==> config.mk <==
export PLATFORM = asap7
export DESIGN_NAME = mac_acc_pipe
export DESIGN_NICKNAME = d
export VERILOG_FILES = /design/src/rtl/mac_acc_pipe.sv
export SDC_FILE = /design/constraint.sdc
export NUM_CORES = 1
export LEC_CHECK = 0
export ABC_AREA = 1
export BUFFER_PORTS_ARGS = -buffer_cell BUFx2_ASAP7_75t_R
export CAP_MARGIN = 20
export CORE_MARGIN = 2.5
export CORE_UTILIZATION = 65
export CORNER = BC
export DETAILED_ROUTE_END_ITERATION = 7
export HOLD_SLACK_MARGIN = 12.0
export PLACE_DENSITY_LB_ADDON = 0.2
export SLEW_MARGIN = 10
export SYNTH_ARGS = -nofsm -noshare
export SYNTH_HDL_FRONTEND = slang
export SYNTH_SLANG_ARGS = --single-unit
==> constraint.sdc <==
# times in ps, capacitances in fF
create_clock -name clk -period 1093 [get_ports clk]
set_input_delay 109.3 -clock clk [delete_from_list [all_inputs] [get_ports clk]]
set_output_delay 109.3 -clock clk [all_outputs]
set_load 2 [all_outputs]
==> src/rtl/mac_acc_pipe.sv <==
// Pipelined multiply-accumulate engine with internal accumulator feedback.
// Three register stages: S1 captures operands and framing, S2 holds the
// extended product, and S3 updates the accumulator and output registers.
// The accumulator can saturate or wrap, and it keeps a sticky overflow flag.
//
// Ports:
//   clk, rst_n    rising-edge clock, asynchronous active-low reset
//   in_valid      beat qualifier (no backpressure)
//   a, b          IN_W-bit operands
//   in_clr        beat starts a new accumulation (discards the partial sum)
//   in_last       beat ends the accumulation (the result is emitted)
//   out_valid     one-cycle pulse when out_data/out_ovf carry a new result
//   out_data      ACC_W-bit accumulated result, held until the next result
//   out_ovf       overflow seen in any beat of the emitted accumulation
module mac_acc_pipe #(
  parameter int unsigned IN_W     = 16,
  parameter int unsigned ACC_W    = 40,
  parameter bit          SIGNED   = 1'b1,
  parameter bit          SATURATE = 1'b1
) (
  input  logic             clk,
  input  logic             rst_n,
  input  logic             in_valid,
  input  logic [IN_W-1:0]  a,
  input  logic [IN_W-1:0]  b,
  input  logic             in_clr,
  input  logic             in_last,
  output logic             out_valid,
  output logic [ACC_W-1:0] out_data,
  output logic             out_ovf
);

  localparam int unsigned ProdW = 2 * IN_W;

  if (ACC_W < ProdW) begin : g_acc_w_check
    $error("mac_acc_pipe: ACC_W must be >= 2*IN_W");
  end

  // S1: operand and framing capture
  logic            s1_valid_q, s1_clr_q, s1_last_q;
  logic [IN_W-1:0] s1_a_q, s1_b_q;

  always_ff @(posedge clk or negedge rst_n) begin
    if (!rst_n) begin
      s1_valid_q <= 1'b0;
      s1_clr_q   <= 1'b0;
      s1_last_q  <= 1'b0;
      s1_a_q     <= '0;
      s1_b_q     <= '0;
    end else begin
      s1_valid_q <= in_valid;
      // Framing bits only mean something on a valid beat.
      s1_clr_q   <= in_valid & in_clr;
      s1_last_q  <= in_valid & in_last;
      if (in_valid) begin
        s1_a_q <= a;
        s1_b_q <= b;
      end
    end
  end

  // S2: full-width product, extended to accumulator width
  logic [ProdW-1:0] prod;
  logic [ACC_W-1:0] prod_ext;

  always_comb begin
    if (SIGNED) begin
      prod     = ProdW'($signed(s1_a_q)) * ProdW'($signed(s1_b_q));
      prod_ext = ACC_W'($signed(prod));
    end else begin
      prod     = ProdW'(s1_a_q) * ProdW'(s1_b_q);
      prod_ext = ACC_W'(prod);
    end
  end

  logic             s2_valid_q, s2_clr_q, s2_last_q;
  logic [ACC_W-1:0] s2_prod_q;

  always_ff @(posedge clk or negedge rst_n) begin
    if (!rst_n) begin
      s2_valid_q <= 1'b0;
      s2_clr_q   <= 1'b0;
      s2_last_q  <= 1'b0;
      s2_prod_q  <= '0;
    end else begin
      s2_valid_q <= s1_valid_q;
      s2_clr_q   <= s1_clr_q;
      s2_last_q  <= s1_last_q;
      if (s1_valid_q) begin
        s2_prod_q <= prod_ext;
      end
    end
  end

  // S3: accumulate, detect overflow, saturate or wrap
  logic [ACC_W-1:0] acc_q, acc_d;
  logic             ovf_q, ovf_d;
  logic             out_valid_q, out_valid_d;
  logic [ACC_W-1:0] out_data_q, out_data_d;
  logic             out_ovf_q, out_ovf_d;

  logic [ACC_W-1:0] base, sum, sat_val, result;
  logic [ACC_W:0]   sum_wide;
  logic             ovf_beat, sticky_next;

  always_comb begin
    base     = s2_clr_q ? '0 : acc_q;
    sum_wide = {1'b0, base} + {1'b0, s2_prod_q};
    sum      = sum_wide[ACC_W-1:0];
    if (SIGNED) begin
      ovf_beat = (base[ACC_W-1] == s2_prod_q[ACC_W-1]) && (sum[ACC_W-1] != base[ACC_W-1]);
      // An overflow is always in the direction of the operands' common sign.
      sat_val  = {base[ACC_W-1], {(ACC_W-1){~base[ACC_W-1]}}};
    end else begin
      ovf_beat = sum_wide[ACC_W];
      sat_val  = '1;
    end
    result      = (SATURATE && ovf_beat) ? sat_val : sum;
    sticky_next = (s2_clr_q ? 1'b0 : ovf_q) | ovf_beat;

    acc_d       = acc_q;
    ovf_d       = ovf_q;
    out_valid_d = 1'b0;
    out_data_d  = out_data_q;
    out_ovf_d   = out_ovf_q;
    if (s2_valid_q) begin
      if (s2_last_q) begin
        out_valid_d = 1'b1;
        out_data_d  = result;
        out_ovf_d   = sticky_next;
        // Auto-clear so the next frame starts from zero even without clr.
        acc_d       = '0;
        ovf_d       = 1'b0;
      end else begin
        acc_d = result;
        ovf_d = sticky_next;
      end
    end
  end

  always_ff @(posedge clk or negedge rst_n) begin
    if (!rst_n) begin
      acc_q       <= '0;
      ovf_q       <= 1'b0;
      out_valid_q <= 1'b0;
      out_data_q  <= '0;
      out_ovf_q   <= 1'b0;
    end else begin
      acc_q       <= acc_d;
      ovf_q       <= ovf_d;
      out_valid_q <= out_valid_d;
      out_data_q  <= out_data_d;
      out_ovf_q   <= out_ovf_d;
    end
  end

  assign out_valid = out_valid_q;
  assign out_data  = out_data_q;
  assign out_ovf   = out_ovf_q;

endmodule

; Yosys cells after proc, flatten, opt, wreduce, memory -nomap -nowiden
; Cells that the tools add are included.
[word_totals]
out_inout_bits = 42
word_cells = 31
regBits = 153
[classes]
bitwise = 4
n_reduce_logical = 2
mux = 7
mul = 1
add_sub_neg = 1
eq_ne = 2
[ops]
columns = cell, count
row1 = two-way mux 40 bit, 3
row2 = adder 40 bit, 1
row3 = multiplier 16 x 16 -> 32 bit, 1
row4 = two-way mux 1 bit, 4
row5 = bitwise AND 1 bit, 2
row6 = AND reduction 2 bit, 1
row7 = == test 1 bit, 1
row8 = logical AND 1 bit, 1
row9 = inequality test 1 bit, 1
row10 = inverter 1 bit, 1
row11 = OR 1 bit, 1

; Longest topological paths before layout
; Gate-level depths: netlist of run 1.
[depth]
depth_word = 6
depth_mapped = 30
depth_no_buf = 29

; Worst setup path after synthesis of run 1
; No wires, ideal clock.
[synth_timing]
path_type = flip-flop to flip-flop
from = reg s1_a_q[3]
to = reg s2_prod_q[28]
arrival_ps = 602.8
t_required_ps = 1078.2
period_less_slack_ps = 617.6
setup_ps = 14.8
path_stages_with_launch = 27
setup_slack_ps = 475.4
path_cell_list = DFFASRHQNx1 BUFx3 BUFx2 NOR2x1 FAx1 XOR2x2 XNOR2x2 FAx1 FAx1 AND2x2 OAI21x1 OAI21x1 FAx1 OA211x2 NOR2x1 AOI21x1 INVx1 AND3x1 NOR2x1 INVx1 NAND3x1 OAI21x1 AOI21x1 NOR2x1 AO21x1 XOR2x2 AO21x1
[synth_via]
elab_chain_len = 1
[synth_rtl]
columns = element, line
row1 = "start, declared", 41  ; logic [IN_W-1:0] s1_a_q, s1_b_q;
row2 = "start signal, assigned", 48  ; s1_a_q <= '0;
row3 = "start signal, assigned", 56  ; s1_a_q <= a;
row4 = multiplier 16 x 16 -> 32 bit, 68  ; prod = ProdW'($signed(s1_a_q)) * ProdW'($signed(s1_b_q));
row5 = "end signal, assigned", 90  ; s2_prod_q <= prod_ext;
row6 = "end, declared", 77  ; logic [ACC_W-1:0] s2_prod_q;
; Every way passes these cells.
; A chain may end at the register's enable or synchronous reset.

; Final worst setup path of run 1
[layout_timing]
from = reg s1_b_q[2]
to = reg, netlist name s2_prod_q[31]
[layout_via]
elab_chain_len = 1
[layout_rtl]
columns = element, line
row1 = "start, declared", 41
row2 = "start signal, assigned", 49  ; s1_b_q <= '0;
row3 = "start signal, assigned", 57  ; s1_b_q <= b;
row4 = multiplier 16 x 16 -> 32 bit, 68
; Every way passes these cells.

==> flow_summary.json, run 1 <==
{
  "synthFlopType": "DFFASRHQNx1",
  "cts.reportedPaths.clkPinSlew_ps": 15,
  "holdBufCountCts": 0,
  "vias_per_cell": 6.56,
  "grt_pass1_wl_um": 8200,
  "area_growth_pct": 5.20,
  "whs_ps": 32.3,
  "hold_viol_final": 0,
  "routabilityCongestion": 0.606,
  "firstDrtPassIters": 4,
  "synth_cell_type_count": 39,
  "fin_skew_ps": 10.0,
  "arrival_ps": 756,
  "worstHoldPathType": "flip-flop to flip-flop",
  "ys_seq_area_frac": 0.209,
  "final_cell_mix": "592 x INVx1, 423 x NOR2x1, 234 x FAx1",
  "fp.dieH_um": 25.7,
  "grt_pass1_vias": 17300,
  "portBuffers": 78,
  "nNetsFinal": 2832,
  "fin_tns_setup_ps": 0,
  "wl_per_cell_um": 1.77,
  "finalWirelength_um": 4830,
  "crit_path_end_kind": "flip-flop",
  "rsz0062_at_grt": "false",
  "yosys_warnings": 1,
  "cts-root-buf": "BUFx4",
  "cts_setup_buffers": 0,
  "wl_m2_um": 1750,
  "slew_violations": 0,
  "maxSlewHeadroom": 0.105,
  "drc": 0,
  "synthArstFlopShare": 1.00,
  "initial_core_util": 0.665,
  "grt_usage": 0.0910,
  "antenna_cells": 0,
  "die_x_um": 25.7,
  "critPathKind": "flip-flop to flip-flop",
  "clock-sinks": 153,
  "synth_area_um2": 278,
  "ys_ff_latch": 153,
  "routed-wl-m4_um": 523,
  "cts_resized": 0,
  "drtAntennaViolNets": 0,
  "post-dp-hpwl_um": 4100,
  "fp.dieArea_um2": 659,
  "cp_max_fo": 17,
  "clk_path_buf_depth": 2,
  "period_share": 0.647,
  "period_needed_ps": 707,
  "core-area_um2": 418,
  "synthCells": 2418,
  "cts_tree": "built",
  "setup_viol": 0,
  "worstMarginPinSlew_ps": 286,
  "io_pins": 79,
  "grt_max_degree": 103,
  "cap_violations": 0,
  "grt-ovfl-total": 0,
  "layout_commonest_cell": "INVx1",
  "clk_latency_ps": 70,
  "dr_wl_m3_um": 2430,
  "fillers": 2306,
  "htreeDepth": 4,
  "critPathLaunchType": "flip-flop",
  "vias": 17900,
  "syn_avg_cell_area_um2": 0.115,
  "drive_gt1_frac": 0.186,
  "row_count": 75,
  "status": "completed",
  "cp.required_ps": 1142,
  "numCtsBuffers": 17,
  "drt_iter0_drc": 460,
  "max_freq_ghz": 1.41
}
[final timing paths]
path,from,end,slack [ps],cells past startpoint
setup / recovery,s1_b_q[2]$_DFFE_PN0P_,s2_prod_q[31]$_DFFE_PN0P_,386,22
max in group asynchronous,rst_n,s1_b_q[15]$_DFFE_PN0P_,899,2
setup reg to reg,s1_b_q[2]$_DFFE_PN0P_,s2_prod_q[31]$_DFFE_PN0P_,386,22
hold reg to reg,s1_clr_q$_DFF_PN0_,s2_clr_q$_DFF_PN0_,32,1
hold / removal,s1_clr_q$_DFF_PN0_,s2_clr_q$_DFF_PN0_,32,1
min in group asynchronous,rst_n,out_valid$_DFF_PN0_,48,1
[flip-flops by register name, summed over array words and instances (netlist names)]
register,cells
s1_clr_q,1
out_data,40
s1_a_q,16
acc_q,40
out_valid,1
s2_valid_q,1
s1_valid_q,1
s2_prod_q,32
out_ovf,1
s2_clr_q,1
s1_last_q,1
s2_last_q,1
s1_b_q,16
ovf_q,1
[synth_stat cells, types with 6 or more instances]
cell | instances | share of area
FAx1 | 234 | 0.17
AOI21x1 | 58 | 0.024
AO21x1 | 214 | 0.067
AO22x1 | 21 | 0.0099
DFFASRHQNx1 | 153 | 0.21
OAI21x1 | 67 | 0.028
OR2x2 | 7 | 0.0022
AO22x2 | 10 | 0.0052
NOR2x1 | 424 | 0.13
XOR2x2 | 142 | 0.082
BUFx2 | 93 | 0.024
AND2x2 | 129 | 0.041
OA21x2 | 25 | 0.0092
AO32x1 | 8 | 0.0034
INVx2 | 6 | 0.0013
INVx1 | 592 | 0.093
AND3x1 | 45 | 0.014
BUFx6f | 6 | 0.0031
BUFx3 | 11 | 0.0035
XNOR2x2 | 30 | 0.017
NAND2x1 | 90 | 0.028
[logic make-up (layout without fill, tap and decap cells)]
family / count (synthesis) / count (layout) / synth area share
XOR/XNOR: 180 / 180 / 0.104
AND/OR/NAND/NOR: 714 / 714 / 0.228
buffers and inverters: 711 / 715 / 0.127
flip-flops: 153 / 153 / 0.209
other: 1 / 153 / 0.000157
AO/OA/AOI/OAI: 421 / 421 / 0.158
adder cells (fa/ha/maj): 238 / 238 / 0.174
[metrics by stage]
step                instances  worst slack [ps]  instance area, um2  utilization
finish                   2724               386                 292        0.699
global route             2724               362                 292        0.699
CTS                      2724               392                 292        0.699
detailed placement       2692               399                 286        0.685
global placement         2692               414                 286        0.685
floorplan                2570               475                 284            -
[area by class of cell]
type                    instances  area (um2)  area share
repair buffers                 85        6.37      0.0218
multi-input cells            1553         185       0.632
well taps                     150        4.37      0.0150
tie cells                     153        6.69      0.0229
flip-flops and latches        153        58.0       0.199
clock buffers                  20        3.85      0.0132
clock inverters                12        2.11     0.00724
inverters                     598        26.2      0.0898
[layer usage]
metal	up-vias	track usage	part of all wire
M7	-	0	0
M6	0	0	0.0015
M5	8	0.0187	0.023
M4	95	0.0228	0.11
M3	1081	0.185	0.50
M2	9914	0.216	0.36
M1	6782	-	-
[worst max-delay path, stage by stage (launching register included)]
cell and delay [ps]:
DFFASRHQNx1 97, NOR2x1 32, XOR2x2 33, XOR2x2 36
XOR2x2 52, INVx1 19, FAx1 41, INVx1 22
FAx1 74, FAx1 49, INVx1 16, FAx1 45
NOR2x1 20, NOR2x1 21, AND2x2 22, AND2x2 15
AND2x2 13, OR3x1 18, INVx1 8, OAI21x1 11
INVx1 9, AOI21x1 8, AOI21x1 12
Power of run 1 is not shown: default switching activity piles up to over one toggle a cycle in this logic, so the estimate is an artifact.
==> run 2: changes to the inputs <==
CORE_UTILIZATION = 64   (was 65)
clock period = 740 ps   (was 1093 ps; I/O delays follow)
==> run 2 against run 1 <==
Hold slack got worse by 13 ps. Count of clock-buffer cells in the layout unchanged. Maximum frequency increased by 5.3%. Largest cell class unchanged. Die area is 1.3% higher. Sequential share of layout area shrank 0.36 points. Via count up 2.7%. Global-route usage is 0.23 points higher. Critical path depth did not move. First-iteration DRC count down 13%.
==> flow_summary.json, run 2 (same netlist as run 1, synthesis figures left out) <==
{
  "grt_usage": 0.0934,
  "fp.dieArea_um2": 667,
  "cts-root-buf": "BUFx4",
  "cp_max_fo": 12,
  "row_count": 76,
  "path_cells": "NOR2x1 > XOR2x2 > XOR2x2 > XOR2x2 > INVx1 > FAx1 > INVx1 > FAx1 > FAx1 > INVx1 > FAx1 > NOR2x1 > NOR2x1 > AND2x2 > AND2x2 > AND2x2 > OR3x1 > INVx1 > OAI21x1 > INVx1 > AOI21x1 > AOI21x1",
  "final_area_um2": 298,
  "vias_per_cell": 6.58,
  "cp.required_ps": 789,
  "routed.top_layer": "M5",
  "worstHoldPathType": "primary input to async pin",
  "antenna_cells": 0,
  "drc": 0,
  "slew_violations": 0,
  "status": "completed",
  "firstDrtPassIters": 4,
  "cap_violations": 0,
  "whs_ps": 19.0,
  "vias": 18400,
  "finalWirelength_um": 5010,
  "nNetsFinal": 2896,
  "routed-wl-m4_um": 483,
  "clk_latency_ps": 70,
  "cts_resized": 0,
  "slowest_stage": "DFFASRHQNx1",
  "rsz0062_at_grt": "false",
  "fp.dieH_um": 25.8,
  "fin_skew_ps": 9.84,
  "maxSlewHeadroom": 0.438,
  "cts.reportedPaths.clkPinSlew_ps": 14,
  "drive_gt1_frac": 0.206,
  "critPathLaunchType": "flip-flop",
  "grt_pass1_wl_um": 8380,
  "routabilityCongestion": 0.625,
  "cts_setup_buffers": 0,
  "placed_area_um2": 290,
  "period_share": 0.907,
  "initial_core_util": 0.651,
  "worstMarginPinSlew_ps": 180,
  "post-dp-hpwl_um": 4320,
  "wl_per_cell_um": 1.79,
  "fin_tns_setup_ps": 0,
  "layout_commonest_cell": "INVx1",
  "numCtsBuffers": 17,
  "die_x_um": 25.8,
  "drt_iter0_drc": 400,
  "cts_tree": "built",
  "grt-ovfl-total": 0,
  "final_cell_mix": "592 x INVx1, 423 x NOR2x1, 234 x FAx1",
  "arrival_ps": 720,
  "period_needed_ps": 671,
  "slowest_delay_ps": 83,
  "clk_path_buf_depth": 2,
  "grt_pass1_vias": 17400,
  "cp_common_cell": "INVx1",
  "clock-sinks": 153,
  "io_pins": 79,
  "area_growth_pct": 7.14,
  "drtAntennaViolNets": 0,
  "critPathKind": "flip-flop to flip-flop",
  "grt_max_degree": 67,
  "max_freq_ghz": 1.49,
  "dr_wl_m3_um": 2610,
  "hold_viol_final": 0,
  "wl_m2_um": 1810,
  "crit_path_end_kind": "flip-flop",
  "setup_viol": 0,
  "core-area_um2": 427,
  "htreeDepth": 4,
  "portBuffers": 78
}
[run 2: cell count changes in the layout (fill, tap and decap cells not counted), sizes merged]
cell	change
INV	+1
CKINVDC	-1
BUF	+64
[run 2: stage by stage]
| step | util | std cells | worst slack [ps] |
|---|---|---|---|
| 2_1_floorplan | - | 2570 | 122 |
| 3_3_place_gp | 0.678 | 2728 | 82.5 |
| 3_5_place_dp | 0.679 | 2729 | 68.7 |
| 4_1_cts | 0.697 | 2789 | 68.5 |
| 5_1_grt | 0.698 | 2790 | 40.2 |
| 6_report | 0.698 | 2790 | 68.8 |
[run 2: worst paths after layout]
path,from,endpoint,cells past startpoint,slack [ps]
hold / removal,rst_n,out_valid$_DFF_PN0_,2,19
setup / recovery,s1_a_q[15]$_DFFE_PN0P_,s2_prod_q[31]$_DFFE_PN0P_,22,69
setup reg to reg,s1_a_q[15]$_DFFE_PN0P_,s2_prod_q[31]$_DFFE_PN0P_,22,69
hold reg to reg,s1_clr_q$_DFF_PN0_,s2_clr_q$_DFF_PN0_,1,28
min in group clk,a[13],s1_a_q[13]$_DFFE_PN0P_,2,21
max in group asynchronous,rst_n,s1_a_q[14]$_DFFE_PN0P_,4,563
[run 2: layer usage]
metal | up-vias | track usage
M1 | 6904 | -
M2 | 10400 | 0.216
M3 | 1025 | 0.197
M4 | 92 | 0.0196
M5 | 0 | 0.0202
M6 | 0 | 0
M7 | - | 0
[run 2: area by class of cell]
cell class | count | area, um2
multi-input combinational | 1553 | 185
fill | 2325 | 129
clock inverter | 12 | 1.88
tap | 152 | 4.43
timing repair buffer | 149 | 11.8
tie | 153 | 6.69
sequential | 153 | 58.0
clock buffer | 20 | 3.95
inverter | 598 | 26.2
[run 2: repair_timing]
action                                  in CTS  in global routing
hold buffers                                28                  1
endpoints found under the hold margin       29                  1
endpoints found under the setup margin       0                  0
[run 2: worst max-delay path, delay by kind of cell, from the launching register on]
kind / cells / cell delay, ps
adders and majority gates: 4 / 204
and+or+nand+nor: 7 / 137
xor gates and xnor gates: 3 / 121
DFF: 1 / 83
buffers and inverters: 5 / 74
AOI/OAI and AO/OA: 3 / 31
Power of run 2 is left out for the same reason.
==> run 3: changes to the inputs <==
CORE_UTILIZATION = 58   (was 64)
CTS_CLUSTER_SIZE = 10   (was unset)
clock period = 560 ps   (was 740 ps; I/O delays follow)
==> run 3 against run 2 <==
The run now ends with setup timing unresolved. Hold slack worse by 1.3 ps. Sequential share of layout area fell by 1.9 points. Sequential cell count stayed put. Wire length rose by 5.9%. Non-clock buffer count increased by 295. Register-to-register slack worse by 100 ps. Clock skew is 0.54 ps lower. Global-route usage fell by 0.23 points.
==> flow_summary.json, run 3 (same netlist as run 1, synthesis figures left out) <==
{
  "cts-root-buf": "BUFx8",
  "nNetsFinal": 3191,
  "slowest_delay_ps": 48,
  "reg2reg_from": "s1_b_q[2]$_DFFE_PN0P_",
  "fin_skew_ps": 9.30,
  "crit_path_end_kind": "flip-flop",
  "grt_pass1_vias": 18900,
  "max_freq_ghz": 1.68,
  "violations": "setup timing",
  "drtAntennaViolNets": 0,
  "core-area_um2": 471,
  "critPathKind": "flip-flop to flip-flop",
  "post-dp-hpwl_um": 4500,
  "placed_area_um2": 312,
  "fp.dieArea_um2": 723,
  "maxSlewHeadroom": 0.284,
  "drc": 0,
  "grt_max_degree": 66,
  "clk_latency_ps": 64,
  "period_needed_ps": 596,
  "period_share": 1.06,
  "cts_tree": "built",
  "setup_viol": 16,
  "vias_per_cell": 6.28,
  "io_pins": 79,
  "portBuffers": 78,
  "layout_commonest_cell": "INVx1",
  "rsz0062_at_grt": "true",
  "drive_gt1_frac": 0.300,
  "numCtsBuffers": 17,
  "crit_path_end": "s2_prod_q[26]$_DFFE_PN0P_",
  "clk_path_buf_depth": 2,
  "drt_iter0_drc": 373,
  "antenna_cells": 0,
  "cp_max_fo": 3,
  "grt_pass1_wl_um": 8940,
  "worstMarginPinSlew_ps": 229,
  "slowest_stage": "DFFASRHQNx1",
  "routabilityCongestion": 0.605,
  "hold_viol_final": 0,
  "cap_violations": 0,
  "finalWirelength_um": 5300,
  "clock-sinks": 153,
  "final_cell_mix": "581 x INVx1, 397 x NOR2x1, 274 x BUFx3",
  "arrival_ps": 639,
  "die_x_um": 26.9,
  "firstDrtPassIters": 4,
  "critPathLaunchType": "flip-flop",
  "reg2reg_to": "s2_prod_q[26]$_DFFE_PN0P_",
  "critPathLaunch": "s1_b_q[2]$_DFFE_PN0P_",
  "r2r.worst_path.cells": 30,
  "cts.reportedPaths.clkPinSlew_ps": 12,
  "area_growth_pct": 18.9,
  "initial_core_util": 0.589,
  "vias": 19400,
  "grt-ovfl-total": 0,
  "htreeDepth": 4,
  "status": "finished, violations left",
  "final_area_um2": 330,
  "whs_ps": 17.7,
  "fp.dieH_um": 26.9,
  "wl_per_cell_um": 1.71,
  "row_count": 80,
  "slew_violations": 0,
  "cp.required_ps": 603,
  "worstHoldPathType": "primary input to flip-flop",
  "r2r_slack_ps": -36,
  "grt_usage": 0.0911,
  "finalWorstSetupSlack_ps": -35.9
}
## run 3: per-stage QoR
step	setup WS (ps)	setup TNS, ps	utilization	instances
final	-35.9	-271	0.701	3092
after global routing	-60.2	-633	0.701	3092
after CTS	-29.6	-186	0.695	3074
after detailed placement	-37.4	-322	0.662	2967
after global placement	-30.7	-219	0.662	2967
after floorplan	-34.4	-117	-	2570
## run 3: per-layer routing
metal	wire (um)	up-vias	global-route usage
M2	1900	10800	0.209
M4	491	73	0.0180
M7	0	-	0
M1	-	7494	-
M3	2820	1038	0.196
M5	88	2	0.0170
M6	0	0	0
## run 3: critical path, delay by kind of cell (launching register included)
kind                       cells  cell delay [ps]
adders and majority gates      6              183
and+or+nand+nor                7               96
xor gates and xnor gates       2               47
DFF                            1               48
buffers and inverters         12              163
AOI/OAI and AO/OA              3               38
## run 3: area by class of cell
type / count / area, um2
Clock buffer: 21 / 6.02
Clock inverter: 10 / 1.43
Fill cell: 2400 / 141
Inverter: 598 / 26.4
Multi-Input combinational cell: 1553 / 186
Sequential cell: 153 / 58.0
Tap cell: 160 / 4.67
Tie cell: 153 / 6.69
Timing Repair Buffer: 444 / 40.5
## run 3: what timing repair did
action	4_1_cts	5_1_grt
hold buffers	35	1
cloned	0	0
hold endpoints to repair	47	1
gates resized for setup	56	22
pin swaps	94	84
setup buffers	41	19
endpoints found under the setup margin	16	17
## run 3: worst min-delay path by stage
stage                     depth (start not counted)               endpoint  slack (ps)                start
after floorplan                                   1     s2_clr_q$_DFF_PN0_          31   s1_clr_q$_DFF_PN0_
after global placement                            1    s2_last_q$_DFF_PN0_          31  s1_last_q$_DFF_PN0_
after detailed placement                          1     s2_clr_q$_DFF_PN0_          31   s1_clr_q$_DFF_PN0_
after CTS                                         3  s1_a_q[2]$_DFFE_PN0P_          12                 a[2]
after global routing                              3  s1_a_q[5]$_DFFE_PN0P_          13                 a[5]
final                                             3  s1_a_q[7]$_DFFE_PN0P_          18                 a[7]
Power of run 3 is left out for the same reason.
